$ cat src/rtl/if_fetch_unit_if.sv
// Instruction-memory request/response bus between the fetch stage and imem.
// One outstanding word read at a time: req/gnt for the address phase,
// rvalid/rdata for the data phase.
interface if_fetch_unit_if;
   logic        imem_req;
   logic [31:0] imem_addr;
   logic        imem_gnt;
   logic        imem_rvalid;
   logic [31:0] imem_rdata;

   modport master (
      output imem_req,
      output imem_addr,
      input  imem_gnt,
      input  imem_rvalid,
      input  imem_rdata
   );

   modport slave (
      input  imem_req,
      input  imem_addr,
      output imem_gnt,
      output imem_rvalid,
      output imem_rdata
   );
endinterface

$ cat src/rtl/if_fetch_unit.sv
// Instruction-fetch stage feeding the IF/ID register.
// Owns the PC, issues single-word reads to imem, holds the fetched word while
// the hazard unit stalls, and squashes stale fetches on branch/jump redirects.
//
// state    | meaning
// ---------+----------------------------------------------------------------
// ST_FETCH | request asserted at pc, waiting for grant
// ST_WAIT  | grant accepted, waiting for rvalid (drop=1: response is stale)
// ST_HOLD  | valid instruction presented to IF/ID until PC_Write or redirect
module if_fetch_unit #(
   parameter logic [31:0] RESET_PC  = 32'h0000_0000,
   parameter logic [31:0] NOP_INSTR = 32'h0000_0000
) (
   input  logic                   clk,
   input  logic                   rst_n,
   input  logic                   PC_Write,
   input  logic                   redirect_valid,
   input  logic [31:0]            redirect_pc,
   if_fetch_unit_if.master        imem,
   output logic [31:0]            instr_out,
   output logic [31:0]            pc_out,
   output logic                   fetch_valid
);

   typedef enum logic [1:0] {
      ST_FETCH = 2'd0,
      ST_WAIT  = 2'd1,
      ST_HOLD  = 2'd2
   } state_t;

   // Low address bits are never meaningful for word fetches.
   localparam logic [31:0] WORD_MASK    = 32'hFFFF_FFFC;
   localparam logic [31:0] RESET_PC_ALN = RESET_PC & WORD_MASK;

   state_t      state_q, state_d;
   logic [31:0] pc_q, pc_d;
   logic        drop_q, drop_d;
   logic [31:0] instr_q, instr_d;
   logic [31:0] pc_out_q, pc_out_d;
   logic        valid_q, valid_d;

   logic [31:0] pc_plus4;
   logic [31:0] redirect_aln;

   assign pc_plus4     = pc_q + 32'd4;
   assign redirect_aln = redirect_pc & WORD_MASK;

   // Next-state, PC and output-register computation; redirect overrides
   // everything but reset, and a still-outstanding grant is marked for drop.
   always_comb begin
      state_d  = state_q;
      pc_d     = pc_q;
      drop_d   = drop_q;
      instr_d  = instr_q;
      pc_out_d = pc_out_q;
      valid_d  = valid_q;

      if (redirect_valid) begin
         pc_d     = redirect_aln;
         valid_d  = 1'b0;
         instr_d  = NOP_INSTR;
         pc_out_d = 32'd0;
         unique case (state_q)
            ST_FETCH: begin
               if (imem.imem_gnt) begin
                  state_d = ST_WAIT;
                  drop_d  = 1'b1;
               end else begin
                  state_d = ST_FETCH;
               end
            end
            ST_WAIT: begin
               if (imem.imem_rvalid) begin
                  state_d = ST_FETCH;
                  drop_d  = 1'b0;
               end else begin
                  state_d = ST_WAIT;
                  drop_d  = 1'b1;
               end
            end
            ST_HOLD: begin
               state_d = ST_FETCH;
            end
            default: begin
               state_d = ST_FETCH;
               drop_d  = 1'b0;
            end
         endcase
      end else begin
         unique case (state_q)
            ST_FETCH: begin
               // rvalid here can only be a response abandoned by reset.
               if (imem.imem_gnt) begin
                  state_d = ST_WAIT;
               end
            end
            ST_WAIT: begin
               if (imem.imem_rvalid) begin
                  if (drop_q) begin
                     drop_d  = 1'b0;
                     state_d = ST_FETCH;
                  end else begin
                     instr_d  = imem.imem_rdata;
                     pc_out_d = pc_plus4;
                     valid_d  = 1'b1;
                     state_d  = ST_HOLD;
                  end
               end
            end
            ST_HOLD: begin
               if (PC_Write) begin
                  pc_d     = pc_plus4;
                  valid_d  = 1'b0;
                  instr_d  = NOP_INSTR;
                  pc_out_d = 32'd0;
                  state_d  = ST_FETCH;
               end
            end
            default: begin
               state_d = ST_FETCH;
               drop_d  = 1'b0;
            end
         endcase
      end
   end

   // State and output registers with synchronous active-low reset.
   always_ff @(posedge clk) begin
      if (!rst_n) begin
         state_q  <= ST_FETCH;
         pc_q     <= RESET_PC_ALN;
         drop_q   <= 1'b0;
         instr_q  <= NOP_INSTR;
         pc_out_q <= 32'd0;
         valid_q  <= 1'b0;
      end else begin
         state_q  <= state_d;
         pc_q     <= pc_d;
         drop_q   <= drop_d;
         instr_q  <= instr_d;
         pc_out_q <= pc_out_d;
         valid_q  <= valid_d;
      end
   end

   // Request only from FETCH and never while reset is asserted.
   assign imem.imem_req  = rst_n && (state_q == ST_FETCH);
   assign imem.imem_addr = pc_q;

   assign instr_out   = instr_q;
   assign pc_out      = pc_out_q;
   assign fetch_valid = valid_q;

endmodule

$ cat src/flat_wrapper.sv
// flat-port wrapper written by rule: the top's interface ports become plain ports
module if_fetch_unit_flat 
#(
   parameter logic [31:0] RESET_PC  = 32'h0000_0000,
   parameter logic [31:0] NOP_INSTR = 32'h0000_0000
)
  (clk, rst_n, PC_Write, redirect_valid, redirect_pc, instr_out, pc_out, fetch_valid, imem_imem_req, imem_imem_addr, imem_imem_gnt, imem_imem_rvalid, imem_imem_rdata);
  if_fetch_unit_if imem_i ();
  input  logic clk;
  input  logic rst_n;
  input  logic PC_Write;
  input  logic redirect_valid;
  input  logic [31:0] redirect_pc;
  output logic [31:0] instr_out;
  output logic [31:0] pc_out;
  output logic fetch_valid;
  output wire logic [$bits(imem_i.imem_req)-1:0] imem_imem_req;
  output wire logic [$bits(imem_i.imem_addr)-1:0] imem_imem_addr;
  input wire logic [$bits(imem_i.imem_gnt)-1:0] imem_imem_gnt;
  input wire logic [$bits(imem_i.imem_rvalid)-1:0] imem_imem_rvalid;
  input wire logic [$bits(imem_i.imem_rdata)-1:0] imem_imem_rdata;
  assign imem_imem_req = imem_i.imem_req;
  assign imem_imem_addr = imem_i.imem_addr;
  assign imem_i.imem_gnt = imem_imem_gnt;
  assign imem_i.imem_rvalid = imem_imem_rvalid;
  assign imem_i.imem_rdata = imem_imem_rdata;
  if_fetch_unit #(.RESET_PC(RESET_PC), .NOP_INSTR(NOP_INSTR)) u_core (.clk(clk), .rst_n(rst_n), .PC_Write(PC_Write), .redirect_valid(redirect_valid), .redirect_pc(redirect_pc), .imem(imem_i), .instr_out(instr_out), .pc_out(pc_out), .fetch_valid(fetch_valid));
endmodule
$ cat config.mk
export PLATFORM = ihp-sg13g2
export DESIGN_NAME = if_fetch_unit_flat
export DESIGN_NICKNAME = d
export VERILOG_FILES = /design/src/rtl/if_fetch_unit_if.sv /design/src/rtl/if_fetch_unit.sv /design/src/flat_wrapper.sv
export SDC_FILE = /design/constraint.sdc
export NUM_CORES = 1
export LEC_CHECK = 0
export BUFFER_PORTS_ARGS = -buffer_cell sg13g2_buf_2
export CAP_MARGIN = 40
export CELL_PAD_IN_SITES_DETAIL_PLACEMENT = 0
export CELL_PAD_IN_SITES_GLOBAL_PLACEMENT = 2
export CORE_MARGIN = 18
export CORE_UTILIZATION = 34
export DETAILED_ROUTE_END_ITERATION = 7
export GPL_ROUTABILITY_DRIVEN = 0
export PLACE_DENSITY_LB_ADDON = 0.25
export SLEW_MARGIN = 40
export SYNTH_ARGS = -nofsm -noshare
export SYNTH_HDL_FRONTEND = slang
export SYNTH_SLANG_ARGS = --single-unit
$ cat constraint.sdc
create_clock -name clk -period 1.4 [get_ports clk]
set_input_delay 0.35 -clock clk [delete_from_list [all_inputs] [get_ports clk]]
set_output_delay 0.35 -clock clk [all_outputs]
set_load 0.05 [all_outputs]
$ cat ihp-sg13g2_excerpts/config.mk
# Some lines of ihp-sg13g2/config.mk
# The design's config.mk overrides what is set with ?=.
export DONT_USE_CELLS += \
sg13g2_lgcp_1 \
sg13g2_sighold \
sg13g2_slgcp_1 \
sg13g2_dfrbp_2
export IO_PLACER_V ?= Metal2
export IO_PLACER_H ?= Metal3
export MIN_ROUTING_LAYER    ?= Metal2
export MAX_ROUTING_LAYER    ?= Metal5
$ cat ihp-sg13g2_excerpts/tech.lef
# Some lines of ihp-sg13g2/lef/sg13g2_tech.lef
LAYER Metal2
  TYPE ROUTING ;
  DIRECTION VERTICAL ;
  PITCH 0.48 ;
  WIDTH 0.20 ;
END Metal2
LAYER Metal3
  TYPE ROUTING ;
  DIRECTION HORIZONTAL ;
  PITCH 0.42 ;
  WIDTH 0.20 ;
END Metal3
LAYER Metal4
  TYPE ROUTING ;
  DIRECTION VERTICAL ;
  PITCH 0.48 ;
  WIDTH 0.20 ;
END Metal4
LAYER Metal5
  TYPE ROUTING ;
  DIRECTION HORIZONTAL ;
  PITCH 0.42 ;
  WIDTH 0.20 ;
END Metal5
# Some lines of ihp-sg13g2/lef/sg13g2_stdcell.lef
SITE CoreSite
  CLASS CORE ;
  SIZE 0.48 BY 3.78 ;
END CoreSite
$ cat ihp-sg13g2_excerpts/setRC.tcl
# Some lines of ihp-sg13g2/setRC.tcl
# Resistance in kohm and capacitance in pF, per um of wire. Final timing uses extracted values instead.
set_layer_rc -layer Metal2 -resistance 2.53519E-03 -capacitance 1.69121E-04
set_layer_rc -layer Metal3 -resistance 1.54329E-03 -capacitance 1.82832E-04
set_layer_rc -layer Metal4 -resistance 6.31424E-04 -capacitance 1.66454E-04
set_layer_rc -layer Metal5 -resistance 6.84051E-04 -capacitance 8.57431E-05
set_wire_rc -signal -resistance 2.07259E-03 -capacitance 1.73072E-04
set_wire_rc -clock -resistance 2.48603E-03 -capacitance 1.44812E-04
$ cat ihp-sg13g2_excerpts/cells.lib
/* Excerpt of the cell library that the flow read, with its values unchanged. It holds, for a
   selection of cell families, the type with the most total area after synthesis of run 1. Some
   cells of the worst setup path after layout of run 1 are included. Delay tables are given for some
   arcs of that path, cut to the rows and columns near its slews and loads. Where several tables fit
   an arc's edges, the slowest sets its delay; tables that set no delay on this path are left out.
   Other cells, attributes and tables are omitted. */
/* ihp-sg13g2/lib/sg13g2_stdcell_typ_1p20V_25C.lib */
library (sg13g2_stdcell_typ_1p20V_25C) {
  delay_model : table_lookup;
  capacitive_load_unit (1,pf);
  leakage_power_unit : "1pW";
  time_unit : "1ns";
  voltage_unit : "1V";
  input_threshold_pct_fall : 50;
  input_threshold_pct_rise : 50;
  nom_temperature : 25;
  nom_voltage : 1.2;
  output_threshold_pct_fall : 50;
  output_threshold_pct_rise : 50;
  slew_lower_threshold_pct_fall : 20;
  slew_lower_threshold_pct_rise : 20;
  slew_upper_threshold_pct_fall : 80;
  slew_upper_threshold_pct_rise : 80;
  operating_conditions (sg13g2_stdcell_typ_1p20V_25C) {
    process : 1;
    temperature : 25;
    voltage : 1.2;
  }
  lu_table_template (TIMING_DELAY_7x7ds1) {
    variable_1 : input_net_transition;
    variable_2 : total_output_net_capacitance;
  }
  cell (sg13g2_and4_2) {
    area : 16.3296;
    pin (X) {
      direction : "output";
      function : "(A*B*C*D)";
      timing () {
        related_pin : "D";
        timing_sense : positive_unate;
        timing_type : combinational;
        cell_rise (TIMING_DELAY_7x7ds1) {
          index_1 ("0.0186, 0.0966, 0.174");
          index_2 ("0.001, 0.0468");
          values ( \
            "0.16799, 0.266941", \
            "0.1966, 0.295924", \
            "0.218312, 0.318436" \
          );
        }
      }
    }
    pin (A) {
      direction : "input";
      capacitance : 0.00237367;
      rise_capacitance : 0.00236495;
      fall_capacitance : 0.0023824;
    }
    pin (B) {
      direction : "input";
      capacitance : 0.00249258;
      rise_capacitance : 0.00253172;
      fall_capacitance : 0.00245345;
    }
    pin (C) {
      direction : "input";
      capacitance : 0.00249039;
      rise_capacitance : 0.00253879;
      fall_capacitance : 0.00244199;
    }
    pin (D) {
      direction : "input";
      capacitance : 0.0024971;
      rise_capacitance : 0.00255491;
      fall_capacitance : 0.00243929;
    }
  }
  cell (sg13g2_dfrbpq_1) {
    area : 48.9888;
    cell_leakage_power : 510.516;
    pin (Q) {
      direction : "output";
      function : "IQ";
    }
    pin (CLK) {
      direction : "input";
      capacitance : 0.00276968;
      rise_capacitance : 0.00296935;
      fall_capacitance : 0.00253673;
    }
    pin (D) {
      direction : "input";
      capacitance : 0.00141962;
      rise_capacitance : 0.00140953;
      fall_capacitance : 0.00142972;
    }
    pin (RESET_B) {
      direction : "input";
      capacitance : 0.00508666;
      rise_capacitance : 0.00509659;
      fall_capacitance : 0.00507838;
    }
    ff (IQ,IQN) {
      clear : "RESET_B'";
      clocked_on : "CLK";
      next_state : "D";
    }
  }
  cell (sg13g2_dfrbpq_2) {
    area : 50.8032;
    pin (Q) {
      direction : "output";
      function : "IQ";
      timing () {
        related_pin : "CLK";
        timing_sense : non_unate;
        timing_type : rising_edge;
        cell_rise (TIMING_DELAY_7x7ds1) {
          index_1 ("0.0186, 0.0966");
          index_2 ("0.001, 0.0468, 0.078");
          values ( \
            "0.167479, 0.239245, 0.282804", \
            "0.205028, 0.276785, 0.320311" \
          );
        }
      }
    }
    pin (CLK) {
      direction : "input";
      capacitance : 0.00277906;
      rise_capacitance : 0.00297907;
      fall_capacitance : 0.00254571;
    }
    pin (D) {
      direction : "input";
      capacitance : 0.00142328;
      rise_capacitance : 0.00141333;
      fall_capacitance : 0.00143324;
    }
    pin (RESET_B) {
      direction : "input";
      capacitance : 0.00513072;
      rise_capacitance : 0.00514108;
      fall_capacitance : 0.00512209;
    }
    ff (IQ,IQN) {
      clear : "RESET_B'";
      clocked_on : "CLK";
      next_state : "D";
    }
  }
  cell (sg13g2_nand4_1) {
    area : 10.8864;
    pin (Y) {
      direction : "output";
      function : "!(A*B*C*D)";
      timing () {
        related_pin : "B";
        timing_sense : negative_unate;
        timing_type : combinational;
        cell_fall (TIMING_DELAY_7x7ds1) {
          index_1 ("0.0186, 0.0966");
          index_2 ("0.001, 0.0234, 0.039");
          values ( \
            "0.0712232, 0.249198, 0.371532", \
            "0.0971045, 0.281225, 0.404159" \
          );
        }
      }
    }
    pin (A) {
      direction : "input";
      capacitance : 0.00287103;
      rise_capacitance : 0.00290247;
      fall_capacitance : 0.00283958;
    }
    pin (B) {
      direction : "input";
      capacitance : 0.00301034;
      rise_capacitance : 0.00310698;
      fall_capacitance : 0.00291369;
    }
    pin (C) {
      direction : "input";
      capacitance : 0.00302907;
      rise_capacitance : 0.00313842;
      fall_capacitance : 0.00291972;
    }
    pin (D) {
      direction : "input";
      capacitance : 0.00299934;
      rise_capacitance : 0.00312127;
      fall_capacitance : 0.00287742;
    }
  }
  cell (sg13g2_o21ai_1) {
    area : 9.072;
    cell_leakage_power : 126.64;
    pin (Y) {
      direction : "output";
      function : "!((A1+A2)*B1)";
      timing () {
        related_pin : "A2";
        timing_sense : negative_unate;
        timing_type : combinational;
        cell_rise (TIMING_DELAY_7x7ds1) {
          index_1 ("0.0186, 0.0966");
          index_2 ("0.001, 0.0234");
          values ( \
            "0.0584838, 0.216364", \
            "0.0878974, 0.251992" \
          );
        }
      }
    }
    pin (A1) {
      direction : "input";
      capacitance : 0.00337155;
      rise_capacitance : 0.00346418;
      fall_capacitance : 0.00327892;
    }
    pin (A2) {
      direction : "input";
      capacitance : 0.0033406;
      rise_capacitance : 0.00352754;
      fall_capacitance : 0.00315366;
    }
    pin (B1) {
      direction : "input";
      capacitance : 0.00320963;
      rise_capacitance : 0.00329962;
      fall_capacitance : 0.00311964;
    }
  }
  cell (sg13g2_xor2_1) {
    area : 14.5152;
    cell_leakage_power : 184.817;
    pin (X) {
      direction : "output";
      function : "(A^B)";
      timing () {
        related_pin : "B";
        timing_sense : positive_unate;
        timing_type : combinational;
        when : "!A";
        cell_fall (TIMING_DELAY_7x7ds1) {
          index_1 ("0.0966, 0.174, 0.3294");
          index_2 ("0.001, 0.0234, 0.039");
          values ( \
            "0.112178, 0.174534, 0.210026", \
            "0.133433, 0.197358, 0.233275", \
            "0.163567, 0.230612, 0.266597" \
          );
        }
      }
    }
    pin (A) {
      direction : "input";
      capacitance : 0.00574527;
      rise_capacitance : 0.00581365;
      fall_capacitance : 0.00567688;
    }
    pin (B) {
      direction : "input";
      capacitance : 0.00513561;
      rise_capacitance : 0.00521677;
      fall_capacitance : 0.00505445;
    }
  }
}
Use of the excerpt's cells after synthesis of run 1
{"lib_cell": "dfrbpq_1", "n": 96, "area_um2": 4702.9}
{"lib_cell": "o21ai_1", "n": 52, "area_um2": 471.7}
{"lib_cell": "xor2_1", "n": 32, "area_um2": 464.5}
{"lib_cell": "nand4_1", "n": 14, "area_um2": 152.4}
{"lib_cell": "other types (27)", "n": 317, "area_um2": 3082.9}
{"lib_cell": "total", "n": 511, "area_um2": 8874.5}

Cell delays on the worst setup path of the routed design of run 1
With extracted wires. A load is pins plus wire; the timer also models wire resistance, so a delay can differ from the table's value at that load.
{"block": "layout_path_start", "path_type": "register to register", "launch_clock_arrival_ns": 0.2936}
{"lib_cell": "dfrbpq_2", "arc": "CLK->Q", "edge_in_out": "rise->rise", "input_wire_delay_ns": 0.0000, "in_slew_ns": 0.0283, "fanout": 7, "output_load_pF": 0.0385, "arc_delay_ns": 0.2306, "out_arrival_ns": 0.5241}
{"lib_cell": "and4_2", "arc": "D->X", "edge_in_out": "rise->rise", "input_wire_delay_ns": 0.0006, "in_slew_ns": 0.0883, "fanout": 4, "output_load_pF": 0.0293, "arc_delay_ns": 0.2543, "out_arrival_ns": 0.7790}
{"lib_cell": "and4_1", "arc": "B->X", "edge_in_out": "rise->rise", "input_wire_delay_ns": 0.0006, "in_slew_ns": 0.0931, "fanout": 2, "output_load_pF": 0.0067, "arc_delay_ns": 0.1770, "out_arrival_ns": 0.9566}
{"lib_cell": "buf_1", "arc": "A->X", "edge_in_out": "rise->rise", "input_wire_delay_ns": 0.0001, "in_slew_ns": 0.0538, "fanout": 5, "output_load_pF": 0.0205, "arc_delay_ns": 0.1220, "out_arrival_ns": 1.0787}
{"lib_cell": "nand4_1", "arc": "B->Y", "edge_in_out": "rise->fall", "input_wire_delay_ns": 0.0002, "in_slew_ns": 0.0911, "fanout": 1, "output_load_pF": 0.0084, "arc_delay_ns": 0.1556, "out_arrival_ns": 1.2344}
{"lib_cell": "xor2_1", "arc": "B->X", "edge_in_out": "fall->fall", "input_wire_delay_ns": 0.0001, "in_slew_ns": 0.1376, "fanout": 1, "output_load_pF": 0.0097, "arc_delay_ns": 0.1480, "out_arrival_ns": 1.3826}
{"lib_cell": "o21ai_1", "arc": "A2->Y", "edge_in_out": "fall->rise", "input_wire_delay_ns": 0.0002, "in_slew_ns": 0.0909, "fanout": 1, "output_load_pF": 0.0028, "arc_delay_ns": 0.0986, "out_arrival_ns": 1.4814}
{"block": "layout_path_end", "arrival_ns": 1.4815, "required_time_ns": 1.5664, "slack_ns": 0.0850}

==> results of run 1 <==
logic make-up after synthesis:
kind of cell | count (synthesis)
other | 2
buffers and inverters | 60
AND/OR/NAND/NOR | 173
XOR/XNOR | 59
AO/OA/AOI/OAI | 121
flip-flops | 96
power groups by stage:
| stage | Clock, W | Combinational (W) | Sequential, W |
|---|---|---|---|
| 2_1_floorplan | 0 | 0.000251 | 0.00401 |
| 3_3_place_gp | 0 | 0.000588 | 0.00388 |
| 3_5_place_dp | 0 | 0.000593 | 0.00388 |
| 4_1_cts | 0.00276 | 0.000596 | 0.00385 |
| 5_1_grt | 0.00287 | 0.000650 | 0.00385 |
| 6_report | 0.00270 | 0.000594 | 0.00385 |
final timing paths:
path                                  from  slack, ns                end  cells past startpoint
setup reg to reg  u_core.imem.imem_addr[3]       0.08  u_core.pc_out[29]                      6
setup / recovery  u_core.imem.imem_addr[3]       0.08  u_core.pc_out[29]                      6
hold / removal                       rst_n       0.25      u_core.drop_q                      2
hold reg to reg          u_core.pc_out[21]       0.28  u_core.pc_out[21]                      2
metal layers:
metal	wire length, um	up-vias
Metal5	7	-
Metal4	221	2
Metal3	9790	58
Metal2	11300	1939
Metal1	-	2373
area by class of cell:
cell class | count | area, um2 | share of cell area [%]
Multi-Input combinational cell | 353 | 3560 | 29.3
Timing Repair Buffer | 252 | 2270 | 18.7
Clock buffer | 32 | 858 | 7.06
Inverter | 6 | 32.7 | 0.269
Tie cell | 100 | 726 | 5.97
Sequential cell | 96 | 4710 | 38.8
registers in the layout, summed over array words and instances, names as in the netlist:
register / flops
u_core.drop_q: 1
u_core.fetch_valid: 1
u_core.imem.imem_addr: 30
u_core.instr_out: 32
u_core.pc_out: 30
u_core.state_q: 2
metrics by stage:
step                util [%]  setup slack, ns
finish                  47.5           0.0850
global placement        43.8          -0.0573
global route            47.5          0.00440
CTS                     47.2          0.00151
floorplan                  -          0.00208
detailed placement      43.8          -0.0929
synthesized netlist by cell type (2+ instances only):
cell | instances | area, um2
nor3_2 | 2 | 32.7
nor2_1 | 56 | 406
nor3_1 | 8 | 72.6
a21oi_1 | 28 | 254
nor2b_1 | 4 | 36.3
nand4_1 | 14 | 152
a22oi_1 | 41 | 445
dfrbpq_1 | 96 | 4700
or2_1 | 2 | 18.1
xor2_1 | 32 | 464
buf_2 | 8 | 72.6
and2_1 | 12 | 109
xnor2_1 | 27 | 392
or4_1 | 2 | 29.0
and4_1 | 5 | 72.6
buf_8 | 9 | 212
o21ai_1 | 52 | 472
nor4_2 | 3 | 65.3
buf_4 | 2 | 29.0
nand2_1 | 40 | 290
nand3_1 | 18 | 163
inv_1 | 6 | 32.7
buf_1 | 35 | 254
nand2b_1 | 2 | 18.1
what timing repair did:
action                                  CTS  global route
setup buffers                             0             8
endpoints found under the setup margin    0            17
gates resized for setup                   0             7
layout by cell type, fill, tap and decap left out, types with 27 or more instances in the layout:
cell        n
o21ai_1    52
buf_2     173
xnor2_1    27
tiehi      96
xor2_1     32
a21oi_1    28
buf_1      84
nor2_1     56
a22oi_1    41
dfrbpq_1   90
nand2_1    40
==> flow_metrics.py, run 1 <==
metrics = {
    "run_status": {
        "status": "finished with violations",
        "violations": "max-fanout violations",
    },
    "detailed_routing": {
        "wl_per_cell_um": 25.4,
        "final_antenna_net_count": 0,
        "drtIter0Drc": 194,
        "drt_pass1_iterations": 4,
        "drt-total-wl_mm": 21.3,
        "route.detailed.drc": 0,
        "vias": 4372,
        "avgViaCountPerCell": 5.21,
    },
    "critical_path": {
        "path_class": "flop to flop",
        "cp_max_fo": 7,
        "cp.required_ns": 1.57,
        "cpPeakStageDelay_ns": 0.25,
        "crit_chain": "and4_2 > and4_1 > buf_1 > nand4_1 > xor2_1 > o21ai_1",
        "path_buf_inv": 1,
        "crit_arrival_ns": 1.48,
        "cp-end-kind": "flop",
        "critPathLaunchType": "flop",
        "slowest_stage": "and4_2",
        "cp_top_family": "simple AND/OR/NAND/NOR gates",
    },
    "cts": {
        "path_clk_slew_ns": 0.03,
        "cts.htree.levels": 4,
        "clock_sinks": 96,
        "clockBufferDepth": 2,
        "cts_hold_buf": 0,
        "cts_root_buffer": "buf_8",
        "cts_tree": "built",
        "numCtsBuffers": 17,
        "clk_latency_ns": 0.30,
    },
    "pwr": {
        "power.density_nw_per_um2": 587,
        "peakVddDrop_v": 0.0329,
        "p_sw_share_pct": 18.1,
        "power_frac_comb_pct": 8.3,
        "power_w": 0.00714,
        "internal_power_w": 0.00585,
        "p_clk_share_pct": 37.8,
        "p_seq_share_pct": 53.9,
        "leakage_nw": 896,
        "power.net_switching_w": 0.00129,
    },
    "cells_and_area": {
        "area_growth_pct": 37.0,
        "nFillCells": 1586,
        "final_nets": 896,
        "postLayoutCellArea_um2": 12200,
        "layout.cells.non_filler": 839,
        "diodes": 0,
        "drive_gt1_share_pct": 25.5,
    },
    "floorplanning": {
        "coreArea_um2": 25600,
        "start_util_pct": 34.7,
        "row_count": 42,
        "tap_cells": 0,
        "die_width_um": 198,
        "fp.dieH_um": 198,
        "ioPinCount": 168,
        "dieArea_um2": 39000,
    },
    "global_route": {
        "grt.total_usage_pct": 7.37,
        "grt_max_degree": 17,
        "use_metal3_pct": 12.1,
        "top_usage_layer": "Metal2",
        "grt_pass1_wl_mm": 32.5,
        "grt_antenna_before_repair": 0,
        "use_metal2_pct": 18.0,
        "metal4_usage_pct": 0,
        "grt_pass1_vias": 4637,
        "grt_remaining_overflow": 0,
    },
    "timing": {
        "slew_headroom_pct": 90.2,
        "fin_crit_sh_pct": 93.9,
        "worst_clock_skew_ns": 0.00541,
        "maxSlewViolCount": 0,
        "hold_viol": 0,
        "rsz0062_at_grt": "no",
        "drv_fanout": 1,
        "whs_ns": 0.245,
        "fin_setup_tns_ns": 0,
        "min_period_ns": 1.32,
        "tightestPinTransition_ns": 0.247,
        "fmax_ghz": 0.760,
        "report.final.setup_viol": 0,
    },
    "yosys": {
        "ys.flop_type": "dfrbpq_1",
        "synth_area_um2": 8880,
        "synth-simple-area-share_pct": 17.2,
        "ys_seq_area_share_pct": 53.0,
        "ys.warnings.count": 1,
        "synth_compound_area_share_pct": 13.2,
        "avgSynthCellArea_um2": 17.4,
        "syn_inst": 511,
        "muxShareOfSynthArea_pct": 0,
        "synth_comb_area_leader": "simple AND/OR/NAND/NOR gates",
        "synth.distinct_cells": 31,
        "synth-xor-area-share_pct": 9.65,
        "yosys_register_bits": 96,
    },
    "placed_design": {
        "hpwl_mm": 17.7,
        "place_area_um2": 11200,
        "portBuffers": 161,
        "placedCellCount": 799,
    },
    "min_path": {
        "hold_class": "input port to flop",
    },
    "flow_run": {
        "maxCapViolCount": 0,
    },
}
(Power assumes the default switching activity.)
==> run 2, diff against run 1 <==
ABC_AREA = 1   (was not set)
CORE_UTILIZATION = 32   (was 34)
==> run 2 against run 1 <==
Compared with the run above: the flow finishes with violations (max-fanout violations, negative setup slack); register-to-register slack got worse by 0.92 ns; fmax decreased by 41%; sequential share of layout area increased by 0.42 points; combinational power decreased by 7.9%; critical endpoint is now u_core.pc_out[31]; largest cell class unchanged.
==> flow_metrics.py, run 2 <==
metrics = {
    "timing": {
        "drv_fanout": 1,
        "tightestPinTransition_ns": 0.209,
        "report.final.setup_viol": 41,
        "hold_viol": 0,
        "fmax_ghz": 0.448,
        "slew_headroom_pct": 91.6,
        "setup_ws_ns": -0.834,
        "maxSlewViolCount": 0,
        "min_period_ns": 2.23,
        "worst_clock_skew_ns": 0.00274,
        "rsz0062_at_grt": "yes",
        "fin_crit_sh_pct": 160,
    },
    "run_status": {
        "status": "finished with violations",
        "violations": "max-fanout violations, negative setup slack",
    },
    "floorplanning": {
        "start_util_pct": 32.8,
        "ioPinCount": 168,
        "coreArea_um2": 24500,
        "fp.dieH_um": 195,
        "die_width_um": 195,
        "row_count": 41,
        "tap_cells": 0,
        "dieArea_um2": 37900,
    },
    "cells_and_area": {
        "multi_input_area_um2": 3090,
        "drive_gt1_share_pct": 29.4,
        "fin_util_pct": 49.0,
        "diodes": 0,
        "final_nets": 914,
        "layout.cells.most_common": "buf_2",
        "regArea_um2": 4710,
        "layout_common_cells": "buf_2 (182), buf_1 (114), tiehi (96)",
        "layout.cells.non_filler": 857,
        "area_growth_pct": 49.1,
        "nFillCells": 1512,
        "largest_register_ffs": 32,
    },
    "flow_run": {
        "maxCapViolCount": 0,
    },
    "placed_design": {
        "pre_cts_ws_ns": -0.858,
        "portBuffers": 161,
        "hpwl_mm": 17.0,
        "placedCellCount": 781,
    },
    "cts": {
        "path_clk_slew_ns": 0.03,
        "clockBufferDepth": 2,
        "cts_hold_buf": 0,
        "numCtsBuffers": 17,
        "cts_root_buffer": "buf_8",
        "clock_sinks": 96,
        "cts.htree.levels": 4,
        "cts_tree": "built",
        "clk_latency_ns": 0.30,
    },
    "yosys": {
        "synth_area_um2": 8060,
        "synth_top_cell_area_share_pct": 58.4,
        "ys_seq_area_share_pct": 58.4,
        "synth_top_area_cell": "dfrbpq_1",
        "yosys-top-cells-area": "dfrbpq_1 (58%), a22oi_1 (8.6%), nand2_1 (7.4%), a21oi_1 (6.8%), nor2_1 (4.3%)",
        "ys.flop_type": "dfrbpq_1",
        "yosysMostFrequentCell": "dfrbpq_1",
        "avgSynthCellArea_um2": 16.9,
        "ys.warnings.count": 1,
        "yosys_register_bits": 96,
        "synth.distinct_cells": 25,
        "ys_top_cells_by_count": "dfrbpq_1 (96), nand2_1 (82), a22oi_1 (64)",
        "syn_inst": 476,
    },
    "critical_path": {
        "cp.required_ns": 1.57,
        "critPathLaunchType": "flop",
        "cp-end-kind": "flop",
        "rr_worst_depth": 17,
        "cp_max_fo": 4,
        "crit_arrival_ns": 2.41,
        "path_class": "flop to flop",
    },
    "detailed_routing": {
        "route.detailed.drc": 0,
        "drt_pass1_iterations": 4,
        "drt-total-wl_mm": 21.4,
        "drtIter0Drc": 154,
        "final_antenna_net_count": 0,
        "wl_per_cell_um": 24.9,
        "vias": 4346,
        "avgViaCountPerCell": 5.07,
    },
    "min_path": {
        "hold_depth": 3,
        "hold_class": "input port to flop",
    },
    "global_route": {
        "grt_remaining_overflow": 0,
        "grt_max_degree": 17,
        "grt.total_usage_pct": 7.65,
        "grt_pass1_wl_mm": 32.8,
        "grt_pass1_vias": 4790,
        "grt_antenna_before_repair": 0,
    },
    "pwr": {
        "power_w": 0.00705,
        "leakage_nw": 838,
        "peakVddDrop_v": 0.0110,
        "power.density_nw_per_um2": 587,
    },
}
run 2: report_power, final:
group,internal (W),switching (W)
sequential,0.00380,0.0000321
clock,0.00183,0.000845
combinational,0.000186,0.000361
total,0.00581,0.00124
run 2: stage by stage:
stage / area (um2) / TNS (ns) / hold WS (ns)
CTS: 12100 / -26.28 / 0.224
detailed placement: 10600 / -17.49 / 0.293
global route: 12000 / -29.45 / 0.222
finish: 12000 / -20.73 / 0.246
global placement: 10600 / -16.04 / 0.288
floorplan: 8790 / -24.66 / 0.278
run 2: path summary, 6_finish.rpt:
| check | end | slack [ns] | startpoint |
|---|---|---|---|
| setup / recovery | u_core.pc_out[31] | -0.83 | u_core.imem.imem_addr[2] |
| hold / removal | u_core.instr_out[9] | 0.25 | imem_imem_rdata[9] |
| setup reg to reg | u_core.pc_out[31] | -0.83 | u_core.imem.imem_addr[2] |
| hold reg to reg | u_core.fetch_valid | 0.30 | u_core.fetch_valid |
run 2: cells by family after synthesis:
logic type	Yosys count	synth area share [%]
AO/OA/AOI/OAI	134	16.7
other	2	0.180
buffers and inverters	58	4.80
AND/OR/NAND/NOR	168	16.7
XOR/XNOR	18	3.24
flip-flops	96	58.4
run 2: layout make-up:
type	count	area share (%)
Timing Repair Buffer	288	20.9
Tie cell	100	6.04
Inverter	21	0.996
Multi-Input combinational cell	320	25.7
Clock buffer	32	7.14
Sequential cell	96	39.2
run 2: worst max-delay path, stage by stage (launching register included):
cell and delay (ns):
dfrbpq_2 0.19, nand2_2 0.06, nor3_2 0.10, nand4_1 0.13, buf_1 0.10, nor3_2 0.09, nand4_1 0.17, nor3_2 0.12
nand4_1 0.17, nor3_2 0.11, nand3_1 0.13, nor3_2 0.11, nand3_1 0.13, nor3_2 0.19, nand2_2 0.11, nand2_2 0.05
nand3_1 0.07, a21oi_1 0.07
run 2: per-layer routing:
layer / vias up / GRT usage [%] / wire [um]
Metal5: - / 0 / 9
Metal4: 4 / 0.429 / 395
Metal3: 74 / 13.0 / 10100
Metal2: 1902 / 17.7 / 10900
Metal1: 2366 / - / -
run 2: repair_timing:
item | 4_1_cts | 5_1_grt
pin swaps | 8 | 17
endpoints found under the setup margin | 35 | 50
resized for setup | 23 | 26
setup buffers | 70 | 26
